`src/rtl/alu_exec_unit.sv`:
```
// ---------------------------------------------------------------------------
// alu_exec_unit
//
// Execute-stage ALU that sits downstream of alu_control. It takes a 4-bit
// alu_ctrl code and two operands through a valid/ready handshake. It returns a
// registered result and a registered zero flag, which the branch compare uses
// with the SUB code.
//
// Non-shift ops complete in a single cycle. By default, shifts (SLL/SRL/SRA)
// run on a serial shifter that moves one bit per cycle.
//
// Build option:
//   BARREL_SHIFT_EN - when defined, shifts use a combinational barrel shifter.
//                     Every op then completes in one cycle and the SHIFT state
//                     is never entered. Results are identical in both builds.
//
// Parameters:
//   XLEN     operand/result width (default 32)
//   SHAMT_W  shift-amount width, derived as $clog2(XLEN)
//
// Ports:
//   clk        rising-edge clock
//   rst_n      asynchronous active-low reset
//   in_valid   operands and alu_ctrl valid
//   in_ready   unit accepts a new op this cycle
//   alu_ctrl   op code (`ALU_ADD .. `ALU_LUI)
//   op_a       operand A (rs1 / pc)
//   op_b       operand B (rs2 / imm); shift amount is op_b[SHAMT_W-1:0]
//   out_valid  result valid
//   out_ready  consumer accepts the result
//   result     registered result
//   zero       registered (result == 0)
//   busy       unit is working on or holding an op
// ---------------------------------------------------------------------------

// Op encodings shared with alu_control. Each one is only defined here if the
// project-wide defines have not already been included.
`ifndef ALU_ADD
`define ALU_ADD  4'd0
`define ALU_SUB  4'd1
`define ALU_AND  4'd2
`define ALU_OR   4'd3
`define ALU_XOR  4'd4
`define ALU_SLT  4'd5
`define ALU_SLTU 4'd6
`define ALU_SLL  4'd7
`define ALU_SRL  4'd8
`define ALU_SRA  4'd9
`define ALU_LUI  4'd10
`endif

module alu_exec_unit #(
  parameter int XLEN = 32
) (
  input  logic            clk,
  input  logic            rst_n,
  input  logic            in_valid,
  output logic            in_ready,
  input  logic [3:0]      alu_ctrl,
  input  logic [XLEN-1:0] op_a,
  input  logic [XLEN-1:0] op_b,
  output logic            out_valid,
  input  logic            out_ready,
  output logic [XLEN-1:0] result,
  output logic            zero,
  output logic            busy
);

  localparam int SHAMT_W = $clog2(XLEN);

  typedef enum logic [1:0] {
    IDLE  = 2'd0,
    SHIFT = 2'd1,
    HOLD  = 2'd2
  } state_t;

  state_t state;
  state_t next_state;

  logic               accept;
  logic               start_shift;
  logic [SHAMT_W-1:0] shamt;
  logic [XLEN-1:0]    alu_value;

  function automatic logic is_shift_op(input logic [3:0] ctrl);
    return (ctrl == `ALU_SLL) || (ctrl == `ALU_SRL) || (ctrl == `ALU_SRA);
  endfunction

  assign shamt  = op_b[SHAMT_W-1:0];
  assign accept = in_valid && in_ready;

`ifdef BARREL_SHIFT_EN
  assign start_shift = 1'b0;
`else
  // A zero shift amount never enters SHIFT. It passes op_a through in one cycle.
  assign start_shift = is_shift_op(alu_ctrl) && (shamt != '0);

  logic [XLEN-1:0]    work;
  logic [SHAMT_W-1:0] count;
  logic [3:0]         ctrl_q;
  logic [XLEN-1:0]    shift_next;

  // Single-bit step of the serial shifter. SRA replicates the sign bit.
  always_comb begin
    shift_next = {1'b0, work[XLEN-1:1]};
    case (ctrl_q)
      `ALU_SLL: shift_next = {work[XLEN-2:0], 1'b0};
      `ALU_SRA: shift_next = {work[XLEN-1], work[XLEN-1:1]};
      default:  shift_next = {1'b0, work[XLEN-1:1]};
    endcase
  end
`endif

  // Single-cycle result for the op currently on the inputs. Undefined codes
  // fall back to ADD.
  always_comb begin
    alu_value = op_a + op_b;
    case (alu_ctrl)
      `ALU_ADD:  alu_value = op_a + op_b;
      `ALU_SUB:  alu_value = op_a - op_b;
      `ALU_AND:  alu_value = op_a & op_b;
      `ALU_OR:   alu_value = op_a | op_b;
      `ALU_XOR:  alu_value = op_a ^ op_b;
      `ALU_SLT:  alu_value = {{(XLEN-1){1'b0}}, ($signed(op_a) < $signed(op_b))};
      `ALU_SLTU: alu_value = {{(XLEN-1){1'b0}}, (op_a < op_b)};
      `ALU_LUI:  alu_value = op_b;
`ifdef BARREL_SHIFT_EN
      `ALU_SLL:  alu_value = op_a << shamt;
      `ALU_SRL:  alu_value = op_a >> shamt;
      `ALU_SRA:  alu_value = XLEN'($signed(op_a) >>> shamt);
`else
      // Only the shamt==0 case lands here. Non-zero shifts go through SHIFT.
      `ALU_SLL,
      `ALU_SRL,
      `ALU_SRA:  alu_value = op_a;
`endif
      default:   alu_value = op_a + op_b;
    endcase
  end

  // State register.
  always_ff @(posedge clk or negedge rst_n) begin
    if (!rst_n) begin
      state <= IDLE;
    end else begin
      state <= next_state;
    end
  end

  // Next-state logic. HOLD can hand straight over to a new op when the old
  // result retires in the same cycle as the new op is accepted.
  always_comb begin
    next_state = state;
    case (state)
      IDLE, HOLD: begin
        if (accept) begin
          next_state = start_shift ? SHIFT : HOLD;
        end else if ((state == HOLD) && out_ready) begin
          next_state = IDLE;
        end
      end
      SHIFT: begin
`ifdef BARREL_SHIFT_EN
        next_state = IDLE;
`else
        if (count == SHAMT_W'(1)) begin
          next_state = HOLD;
        end
`endif
      end
      default: next_state = IDLE;
    endcase
  end

  // Outputs. out_valid is exactly "in HOLD". A new op may be taken while
  // holding, provided the current result is being consumed this cycle.
  always_comb begin
    in_ready  = (state == IDLE) || ((state == HOLD) && out_ready);
    out_valid = (state == HOLD);
    busy      = (state != IDLE);
  end

  // Datapath registers. result only changes when a finished value is written,
  // so a shift in progress never shows a partial value.
  always_ff @(posedge clk or negedge rst_n) begin
    if (!rst_n) begin
      result <= '0;
      zero   <= 1'b0;
`ifndef BARREL_SHIFT_EN
      work   <= '0;
      count  <= '0;
      ctrl_q <= '0;
`endif
    end else if (accept) begin
`ifndef BARREL_SHIFT_EN
      if (start_shift) begin
        work   <= op_a;
        count  <= shamt;
        ctrl_q <= alu_ctrl;
      end else begin
        result <= alu_value;
        zero   <= (alu_value == '0);
      end
`else
      result <= alu_value;
      zero   <= (alu_value == '0);
`endif
    end
`ifndef BARREL_SHIFT_EN
    else if (state == SHIFT) begin
      if (count == SHAMT_W'(1)) begin
        result <= shift_next;
        zero   <= (shift_next == '0);
      end else begin
        work  <= shift_next;
        count <= count - SHAMT_W'(1);
      end
    end
`endif
  end

endmodule
```
`config.mk`:
```
export PLATFORM = ihp-sg13g2
export DESIGN_NAME = alu_exec_unit
export DESIGN_NICKNAME = d
export VERILOG_FILES = /design/src/rtl/alu_exec_unit.sv
export SDC_FILE = /design/constraint.sdc
export NUM_CORES = 1
export LEC_CHECK = 0
export BUFFER_PORTS_ARGS = -buffer_cell sg13g2_buf_2
export CAP_MARGIN = 0
export CORE_MARGIN = 35
export CORE_UTILIZATION = 25
export DETAILED_ROUTE_END_ITERATION = 7
export GPL_TIMING_DRIVEN = 0
export SYNTH_ARGS = -nofsm -noshare
export SYNTH_HDL_FRONTEND = slang
export SYNTH_SLANG_ARGS = --single-unit
```
`constraint.sdc`:
```
create_clock -name clk -period 2.5 [get_ports clk]
set_clock_uncertainty 0.05 [all_clocks]
set_input_delay 0.375 -clock clk [delete_from_list [all_inputs] [get_ports clk]]
set_output_delay 0.375 -clock clk [all_outputs]
set_load 0.02 [all_outputs]
```
==> flow_summary.yaml, run 1 <==
critical_path:
  crit_fanout: 8
  worstSetupPathType: "input pin to flip-flop"
  cp_common_cell: "o21ai_1"
  path_delay_family: "compound AO/OA/AOI/OAI gates"
  cp-end-kind: "flip-flop"
  rrSetupSlack_ns: -0.07
  required_ns: 2.53
  path_buf_inv: 8
  path_cells: "buf_4 > buf_8 > buf_16 > a22oi_1 > buf_1 > o21ai_1 > nand4_1 > a21oi_2 > buf_8 > buf_1 > nor4_2 > o21ai_1 > a221oi_1 > buf_2 > xnor2_1 > a221oi_1 > buf_2 > nand3_1 > nor4_2 > nand4_1 > o21ai_1"
  cp.arrival_ns: 2.82
  max_stage_delay_ns: 0.21
  slowest_stage: "nor4_2"
  startpoint_type: "input pin"
placement:
  io_buffers: 50
  dp_slack_ns: -1.068
  dp.final_hpwl_um: 58250
  dpl-instance-area_sq_um: 21100
  place_congestion: 0.5269
timing:
  fin_crit_ns: 2.790
  hold_violations: 0
  relSlewSlack_pct: 84.58
  finalSetupTns_ns: -1.389
  setup_viol: 10
  max_freq_mhz: 358.5
  rsz0062_at_grt: "yes"
  setup_slack_ns: -0.2898
  fin_crit_sh_pct: 111.6
  drv_fanout: 1
  maxSlewViolCount: 0
  worst_pin_slew_ns: 0.3867
clock_tree:
  clock-sinks: 76
  clk_latency_ns: 0.22
  cts_hold_buffers: 0
  cts.clk_slew.worst_paths_ns: 0.02
  cts_tree: "built"
  cts_root_buffer: "buf_16"
  htreeDepth: 4
  clock_path_buffers: 2
  numCtsBuffers: 17
power:
  ir_drop_mv: 4.251
  power_density_nw_per_um2: 287.2
  cellLeakagePower_nw: 3450
  finalPower_mw: 7.014
floorplanning:
  core_sq_um: 77350
  dieHeight_um: 350.4
  initial_utilization_pct: 25.41
  taps: 0
  pin_count: 108
  die_w_um: 350.4
  rows: 73
  die-area_sq_um: 122800
logic_synthesis:
  synth.top_cell.area_share_pct: 18.95
  synth_nets: 1746
  yosysSeqAreaShare_pct: 18.95
  syn_inst: 1674
  synthFlopType: "dfrbpq_1"
  synth_area_leaders: "dfrbpq_1 (19%), o21ai_1 (9.3%), nand2_1 (7.4%)"
  ys_ff_latch: 76
  synth.distinct_cells: 43
  synth_largest_area_cell: "dfrbpq_1"
  syn_area_per_cell_sq_um: 11.74
  yosys_warnings: 1
  syn_area_sq_um: 19650
run_status:
  status: "finished with violations"
  violations: "max-fanout violations, negative setup slack"
routing:
  drtIter0Drc: 1489
  num_vias: 14700
  antenna_left: 0
  drc: 0
  viasPerCell: 7.222
  wl_um: 72560
  wl_per_cell_um: 35.64
  detail_route.first_pass.iterations: 5
final_layout:
  seq_area_sq_um: 3723
  nets: 2106
  multi_input_area_sq_um: 13490
  diodes: 0
  drive_gt1_share_pct: 18.52
  fin_area_sq_um: 24420
  num-fill-cells: 5250
  areaGrowthSynthToFinish_pct: 24.26
grt:
  grt_pass1_wl_um: 102400
  antenna_found_initial: 0
  grt_max_degree: 17
  track_usage_pct: 7.285
  grt_overflow_total: 0
  grt_pass1_vias: 13160
flow_run:
  drv_cap: 0
hold_path:
  min_path_type: "flip-flop to flip-flop"
cell usage after synthesis, types with 5 or more instances:
| cell | number |
|---|---|
| buf_4 | 12 |
| dfrbpq_1 | 76 |
| buf_16 | 10 |
| a21o_1 | 50 |
| mux2_1 | 39 |
| buf_2 | 54 |
| xor2_1 | 21 |
| nand4_1 | 26 |
| nand3b_1 | 8 |
| or4_1 | 5 |
| a22oi_1 | 32 |
| and4_1 | 6 |
| and3_1 | 13 |
| nor2_1 | 127 |
| and2_1 | 41 |
| inv_1 | 61 |
| a221oi_1 | 85 |
| buf_1 | 118 |
| inv_2 | 5 |
| or2_1 | 15 |
| or3_1 | 5 |
| xnor2_1 | 34 |
| o21ai_1 | 202 |
| nor3_1 | 61 |
| nand2b_1 | 39 |
| a21oi_1 | 149 |
| buf_8 | 19 |
| nand3_1 | 62 |
| nor2b_1 | 38 |
| nor4_1 | 32 |
| nand2_1 | 201 |
routing by layer:
layer   vias up  wire [um]  global-route usage [%]
Metal2     6823      33520                   18.40
Metal3     1175      30550                   11.14
Metal4       40       8183                  0.3362
Metal5        -        297                       0
Metal1     6666          -                       -
cells in the final DEF, fill, tap and decap left out, types with 35 or more instances in the layout:
cell,count
o21ai_1,202
mux2_1,39
buf_1,296
inv_1,60
buf_8,48
nand2b_1,35
a221oi_1,85
buf_2,152
nor3_1,51
a21o_1,49
nand2_1,193
dfrbpq_1,76
a21oi_1,129
and2_1,39
nand3_1,62
nor2_1,123
buf_4,41
worst min-delay path: stages (launching register included):
cell,delay [ns]
dfrbpq_1,0.17
nand2_1,0.04
o21ai_1,0.04
cell type report:
class,instances,area share (%)
Multi-Input combinational cell,1319,55.26
Clock buffer,17,3.158
Buffer,204,10.71
Timing Repair Buffer,350,13.96
Inverter,66,1.575
Sequential cell,76,15.25
Clock inverter,4,0.08916
path summary, 6_finish.rpt:
check | startpoint | endpoint | cells past startpoint
hold / removal | result[1] | result[1] | 2
max in group asynchronous | rst_n | result[10] | 5
hold reg to reg | result[1] | result[1] | 2
min in group asynchronous | rst_n | result[29] | 2
setup / recovery | op_a[2] | zero | 21
setup reg to reg | state[1] | zero | 16
per-stage QoR:
step / std cells / utilization [%] / hold slack, ns
floorplan: 1674 / - / 0.2123
global placement: 1724 / 26.00 / 0.2243
detailed placement: 1860 / 27.28 / 0.2261
CTS: 2014 / 30.53 / 0.2340
global route: 2036 / 31.57 / 0.2280
finish: 2036 / 31.57 / 0.2298
repair_timing:
item                       in CTS  in global routing
resized for setup             167                108
gates cloned                    0                  0
setup buffers                 139                 43
pin swaps                      88                 64
setup endpoints to repair      28                 19
sequential cells by signal, summed over array words and instances, names as in the netlist:
name,flops
count,5
ctrl_q,4
result,32
state,2
work,32
zero,1
cell families (layout without fill, tap and decap cells):
| logic type | count (synthesis) | in the layout | share of synthesized area (%) |
|---|---|---|---|
| xor gates and xnor gates | 55 | 55 | 4.063 |
| buffers and inverters | 279 | 641 | 14.20 |
| muxes | 40 | 40 | 3.703 |
| AOI/OAI and AO/OA | 522 | 522 | 27.78 |
| and+or+nand+nor | 702 | 702 | 31.31 |
| DFF | 76 | 76 | 18.95 |
power breakdown:
part / total, mW / internal (mW) / switching [mW]
clock network: 1.41 / 0.984 / 0.424
registers: 2.66 / 2.40 / 0.253
logic: 2.95 / 1.20 / 1.74
total: 7.01 / 4.59 / 2.42
Note: power is estimated with default switching activity, not from simulation.
==> run 2: changes to the inputs <==
--- a/config.mk
+++ b/config.mk
@@ -9,6 +9,8 @@
 export CAP_MARGIN = 0
 export CORE_MARGIN = 35
 export CORE_UTILIZATION = 25
+export CTS_BUF_LIST = sg13g2_buf_8
+export CTS_CLUSTER_SIZE = 7
 export DETAILED_ROUTE_END_ITERATION = 7
 export GPL_TIMING_DRIVEN = 0
 export SYNTH_ARGS = -nofsm -noshare
==> run 2 against run 1 <==
Compared with the run above: the flow still finishes with violations (max-fanout violations, negative setup slack); combinational power about the same; first-iteration DRC count rose by 4.4%; sequential share of layout area up 0.23 points; final area decreased by 1.5%; largest power group unchanged; via count grew 0.68%; cell count grew 0.39%; highest routed layer unchanged; maximum frequency increased by 1.7%; register-to-register slack about the same; total power shrank 8.1%; sequential power about the same; core utilization fell by 0.47 points.
==> flow_summary.yaml, run 2 (synthesis gave the netlist of run 1 again) <==
final_layout:
  nets: 2114
  final_common_cell: "buf_1"
  fin_area_sq_um: 24060
  diodes: 0
  drive_gt1_share_pct: 18.15
  areaGrowthSynthToFinish_pct: 22.43
  layout_common_cells: "buf_1 (303), o21ai_1 (202), nand2_1 (194), buf_2 (156), a21oi_1 (133)"
  num-fill-cells: 5267
  post-route-util_pct: 31.10
  reg.largest.list: "result: 32 flops, work: 32 flops, count: 5 flops"
power:
  finalPower_mw: 6.449
  cellLeakagePower_nw: 3462
  ir_drop_mv: 11.63
  power_density_nw_per_um2: 268.0
critical_path:
  slowest_stage: "a221oi_1"
  crit_fanout: 8
  cp.arrival_ns: 2.79
  startpoint: "op_a[6]"
  path_depth: 20
  rr_worst_depth: 16
  r2r_start: "state[1]"
  endpoint: "zero"
  path_buf_inv: 8
  startpoint_type: "input pin"
  timing.rr.end: "zero"
  worstSetupPathType: "input pin to flip-flop"
  path_cells: "buf_16 > buf_4 > buf_2 > inv_2 > o21ai_1 > a221oi_1 > a21oi_2 > buf_8 > buf_1 > nor4_2 > o21ai_1 > a221oi_1 > buf_2 > xnor2_1 > a221oi_1 > buf_2 > nand3_1 > nor4_2 > nand4_1 > o21ai_1"
  max_stage_delay_ns: 0.22
  cp-end-kind: "flip-flop"
  required_ns: 2.54
  rrSetupSlack_ns: -0.08
  path_delay_family: "compound AO/OA/AOI/OAI gates"
grt:
  track_usage_pct: 7.285
  grt_pass1_vias: 13180
  grt_overflow_total: 0
  grt_max_degree: 17
  grt_pass1_wl_um: 102400
  antenna_found_initial: 0
timing:
  maxSlewViolCount: 0
  drv_fanout: 1
  setup_slack_ns: -0.2427
  fin_crit_ns: 2.743
  finalSetupTns_ns: -1.371
  rsz0062_at_grt: "yes"
  fin_crit_sh_pct: 109.7
  max_freq_mhz: 364.6
  hold_violations: 0
  worst_pin_slew_ns: 0.3791
  setup_viol: 11
  relSlewSlack_pct: 84.88
routing:
  drt-metal2-wl_um: 32850
  top_layer: "Metal5"
  num_vias: 14800
  wl_um: 72300
  drtIter0Drc: 1555
  drc: 0
  dr_wl_metal3_um: 30710
  antenna_left: 0
  viasPerCell: 7.243
  detail_route.first_pass.iterations: 5
  dr_wl_metal4_um: 8494
  wl_per_cell_um: 35.37
floorplanning:
  die-area_sq_um: 122800
  pin_count: 108
  dieHeight_um: 350.4
  rows: 73
  taps: 0
  core_sq_um: 77350
  initial_utilization_pct: 25.41
  die_w_um: 350.4
placement:
  dp.final_hpwl_um: 58250
  dpl-instance-area_sq_um: 21100
  place_congestion: 0.5269
  dp_slack_ns: -1.068
  io_buffers: 50
hold_path:
  min_path_type: "flip-flop to flip-flop"
run_status:
  violations: "max-fanout violations, negative setup slack"
  status: "finished with violations"
clock_tree:
  htreeDepth: 4
  clock_path_buffers: 2
  cts_tree: "built"
  cts.clk_slew.worst_paths_ns: 0.03
  numCtsBuffers: 17
  cts_root_buffer: "buf_8"
  clock-sinks: 76
  clk_latency_ns: 0.23
flow_run:
  drv_cap: 0
[run 2: changes by cell type in the layout (fill, tap and decap cells not counted), moves of 3 or more]
cell,before,now
a21oi_1,129,133
a21oi_2,24,20
buf_1,296,303
buf_16,34,17
buf_2,152,156
buf_4,41,38
buf_8,48,65
[run 2: layer usage]
metal | GRT usage [%] | vias up
Metal1 | - | 6690
Metal5 | 0 | -
Metal4 | 0.4186 | 37
Metal3 | 11.15 | 1191
Metal2 | 18.31 | 6886
[run 2: how the worst min path moves through the flow]
stage / start / end / slack [ns] / depth (start not counted)
final: result[29] / result[29] / 0.23 / 2
after global routing: out_ready / state[1] / 0.22 / 2
after CTS: out_ready / state[1] / 0.23 / 2
after detailed placement: result[16] / result[16] / 0.23 / 2
after global placement: result[16] / result[16] / 0.22 / 2
after floorplan: work[31] / work[31] / 0.21 / 2
[run 2: worst reg2reg max path: stages, from the launching register on]
cell	delay, ns
dfrbpq_1	0.20
nor2b_1	0.13
nor2_1	0.08
nand2_1	0.05
buf_1	0.14
nor3_2	0.15
or2_1	0.13
buf_2	0.11
buf_4	0.13
nor4_1	0.17
and4_1	0.22
and4_1	0.18
nand3_1	0.09
or3_2	0.20
nor4_2	0.14
nand4_1	0.14
o21ai_1	0.12
[run 2: cell type report]
class | instances | area [sq um] | share of cell area, %
buffer | 204 | 2591 | 10.77
clock buffer | 17 | 401.0 | 1.667
clock inverter | 4 | 21.77 | 0.09050
inverter | 66 | 388.3 | 1.614
multi-input combinational | 1319 | 13460 | 55.93
sequential | 76 | 3723 | 15.48
timing repair buffer | 358 | 3478 | 14.46
[run 2: stage by stage]
stage	std cells	hold WS, ns
floorplan	1674	0.2123
global placement	1724	0.2243
detailed placement	1860	0.2261
CTS	2014	0.2277
global route	2044	0.2163
finish	2044	0.2311
[run 2: power by group]
group,switching [mW],internal (mW)
clock,0.341,0.499
combinational,1.74,1.21
sequential,0.255,2.40
[run 2: what timing repair did]
action	CTS	global route
pin swaps	87	64
setup buffers	139	40
hold buffers	0	0
cloned	0	0
gates resized for setup	161	105
endpoints found under the setup margin	24	19
==> run 3: changes to the inputs <==
--- a/config.mk
+++ b/config.mk
@@ -8,7 +8,7 @@
 export BUFFER_PORTS_ARGS = -buffer_cell sg13g2_buf_2
 export CAP_MARGIN = 0
 export CORE_MARGIN = 35
-export CORE_UTILIZATION = 25
+export CORE_UTILIZATION = 38
 export CTS_BUF_LIST = sg13g2_buf_8
 export CTS_CLUSTER_SIZE = 7
 export DETAILED_ROUTE_END_ITERATION = 7
==> constraint.sdc (replaced) <==
create_clock -name clk -period 3.45 [get_ports clk]
set_clock_uncertainty 0.05 [all_clocks]
set_input_delay 0.5175 -clock clk [delete_from_list [all_inputs] [get_ports clk]]
set_output_delay 0.5175 -clock clk [all_outputs]
set_load 0.02 [all_outputs]
==> run 3 against run 2 <==
Compared with the run above: the run ends with max-fanout violations unresolved; global-route usage grew 2.1 points; count of clock-buffer cells in the layout is the same; cell count shrank 7.7%; die area shrank 28%; critical path depth shrank 2; critical endpoint unchanged; highest routed layer unchanged.
==> flow_summary.yaml, run 3 (synthesis gave the netlist of run 1 again) <==
clock_tree:
  cts_tree: "built"
  cts.clk_slew.worst_paths_ns: 0.03
  cts_hold_buffers: 0
  clock_path_buffers: 2
  clk_latency_ns: 0.23
  cts_root_buffer: "buf_8"
  clock-sinks: 76
  numCtsBuffers: 17
  htreeDepth: 4
floorplanning:
  die-area_sq_um: 88450
  die_w_um: 297.4
  initial_utilization_pct: 38.81
  dieHeight_um: 297.4
  taps: 0
  core_sq_um: 50630
  pin_count: 108
  rows: 59
critical_path:
  required_ns: 3.49
  r2r_start: "state[1]"
  timing.rr.end: "zero"
  rr_worst_depth: 17
  rrSetupSlack_ns: 0.60
  cp-end-kind: "flip-flop"
  startpoint: "alu_ctrl[1]"
  worstSetupPathType: "input pin to flip-flop"
  startpoint_type: "input pin"
  cp.arrival_ns: 3.34
  endpoint: "zero"
  crit_fanout: 8
routing:
  antenna_left: 0
  wl_um: 65980
  drtIter0Drc: 1064
  detail_route.first_pass.iterations: 4
  drc: 0
  viasPerCell: 7.218
  wl_per_cell_um: 34.97
  num_vias: 13620
final_layout:
  nets: 1957
  layout_common_cells: "buf_1 (250), o21ai_1 (202), nand2_1 (201), a21oi_1 (149), nor2_1 (127)"
  reg.largest.list: "result: 32 flops, work: 32 flops, count: 5 flops"
  diodes: 0
  drive_gt1_share_pct: 10.97
  final_common_cell: "buf_1"
  num-fill-cells: 3321
  areaGrowthSynthToFinish_pct: 9.916
  instances_no_fill: 1887
placement:
  dp_cells: 1860
  dp.final_hpwl_um: 55510
  place_congestion: 0.5369
  io_buffers: 50
grt:
  grt_pass1_vias: 12660
  track_usage_pct: 9.371
  grt_pass1_wl_um: 96390
  grt_max_degree: 17
  grt_overflow_total: 0
  antenna_found_initial: 0
flow_run:
  drv_cap: 0
timing:
  setup_viol: 0
  fin_crit_ns: 3.299
  fin_hold_ws_ns: 0.2289
  rsz0062_at_grt: "no"
  maxSlewViolCount: 0
  drv_fanout: 1
  fin_crit_sh_pct: 95.62
  relSlewSlack_pct: 80.81
  max_freq_mhz: 303.1
  hold_violations: 0
  worst_pin_slew_ns: 0.4812
power:
  ir_drop_mv: 2.668
  finalPower_mw: 4.449
  cellLeakagePower_nw: 1906
  power_density_nw_per_um2: 205.9
run_status:
  violations: "max-fanout violations"
  status: "finished with violations"
hold_path:
  min_path_type: "flip-flop to flip-flop"
==> run 3: cell types whose count changed in the layout (fill, tap and decap cells not counted), sizes merged <==
cell / delta
buf: -157
==> run 3: layout make-up <==
type	count	area, sq um	area share, %
multi-input combinational	1319	13160	60.91
sequential	76	3723	17.24
buffer	213	2422	11.21
timing repair buffer	192	1508	6.980
clock buffer	17	401.0	1.856
inverter	66	368.3	1.705
clock inverter	4	21.77	0.1008
==> run 3: power by group <==
group / switching (mW) / internal [mW]
clock network: 0.237 / 0.362
registers: 0.180 / 1.74
logic: 1.18 / 0.750
total: 1.59 / 2.85
==> run 3: how the worst min path moves through the flow <==
stage | slack [ns] | to | start | cells after the start
3_5_place_dp | 0.23 | result[0] | result[0] | 2
3_3_place_gp | 0.22 | result[17] | result[17] | 2
6_report | 0.23 | result[14] | result[14] | 2
5_1_grt | 0.25 | result[17] | result[17] | 2
2_1_floorplan | 0.21 | work[31] | work[31] | 2
4_1_cts | 0.23 | result[14] | result[14] | 2
==> run 3: metal layers <==
metal / vias to the layer above / GRT usage (%) / routed length (um)
Metal5: - / 0 / 198
Metal4: 33 / 0.7379 / 6281
Metal3: 819 / 15.44 / 30560
Metal2: 6394 / 21.98 / 28950
Metal1: 6374 / - / -
==> run 3: through the flow <==
stage                     setup TNS [ns]  setup WS, ns  utilization (%)  cell area (sq um)
after floorplan                        0        0.7754                -              19650
after global placement          -0.02175      -0.02175            39.71              20110
after detailed placement         -0.4279       -0.2981            41.66              21090
after CTS                              0       0.02924            42.53              21530
after global routing                   0       0.01528            42.66              21600
final                                  0        0.1513            42.66              21600
==> run 3: what timing repair did <==
action                                  4_1_cts  5_1_grt
endpoints found under the setup margin        1        2
pin swaps                                     0        4
gates resized for setup                       1        9
setup buffers                                 1        5
==> run 3: worst max-delay path, cell delays in order <==
cell     delay, ns
buf_1         0.07
buf_2         0.10
buf_1         0.15
buf_1         0.14
buf_1         0.22
buf_1         0.19
buf_2         0.19
buf_2         0.13
buf_2         0.15
buf_2         0.14
buf_1         0.22
buf_1         0.18
buf_1         0.22
a21oi_1       0.11
nor3_1        0.16
and4_2        0.25
nand4_1       0.10
o21ai_1       0.10
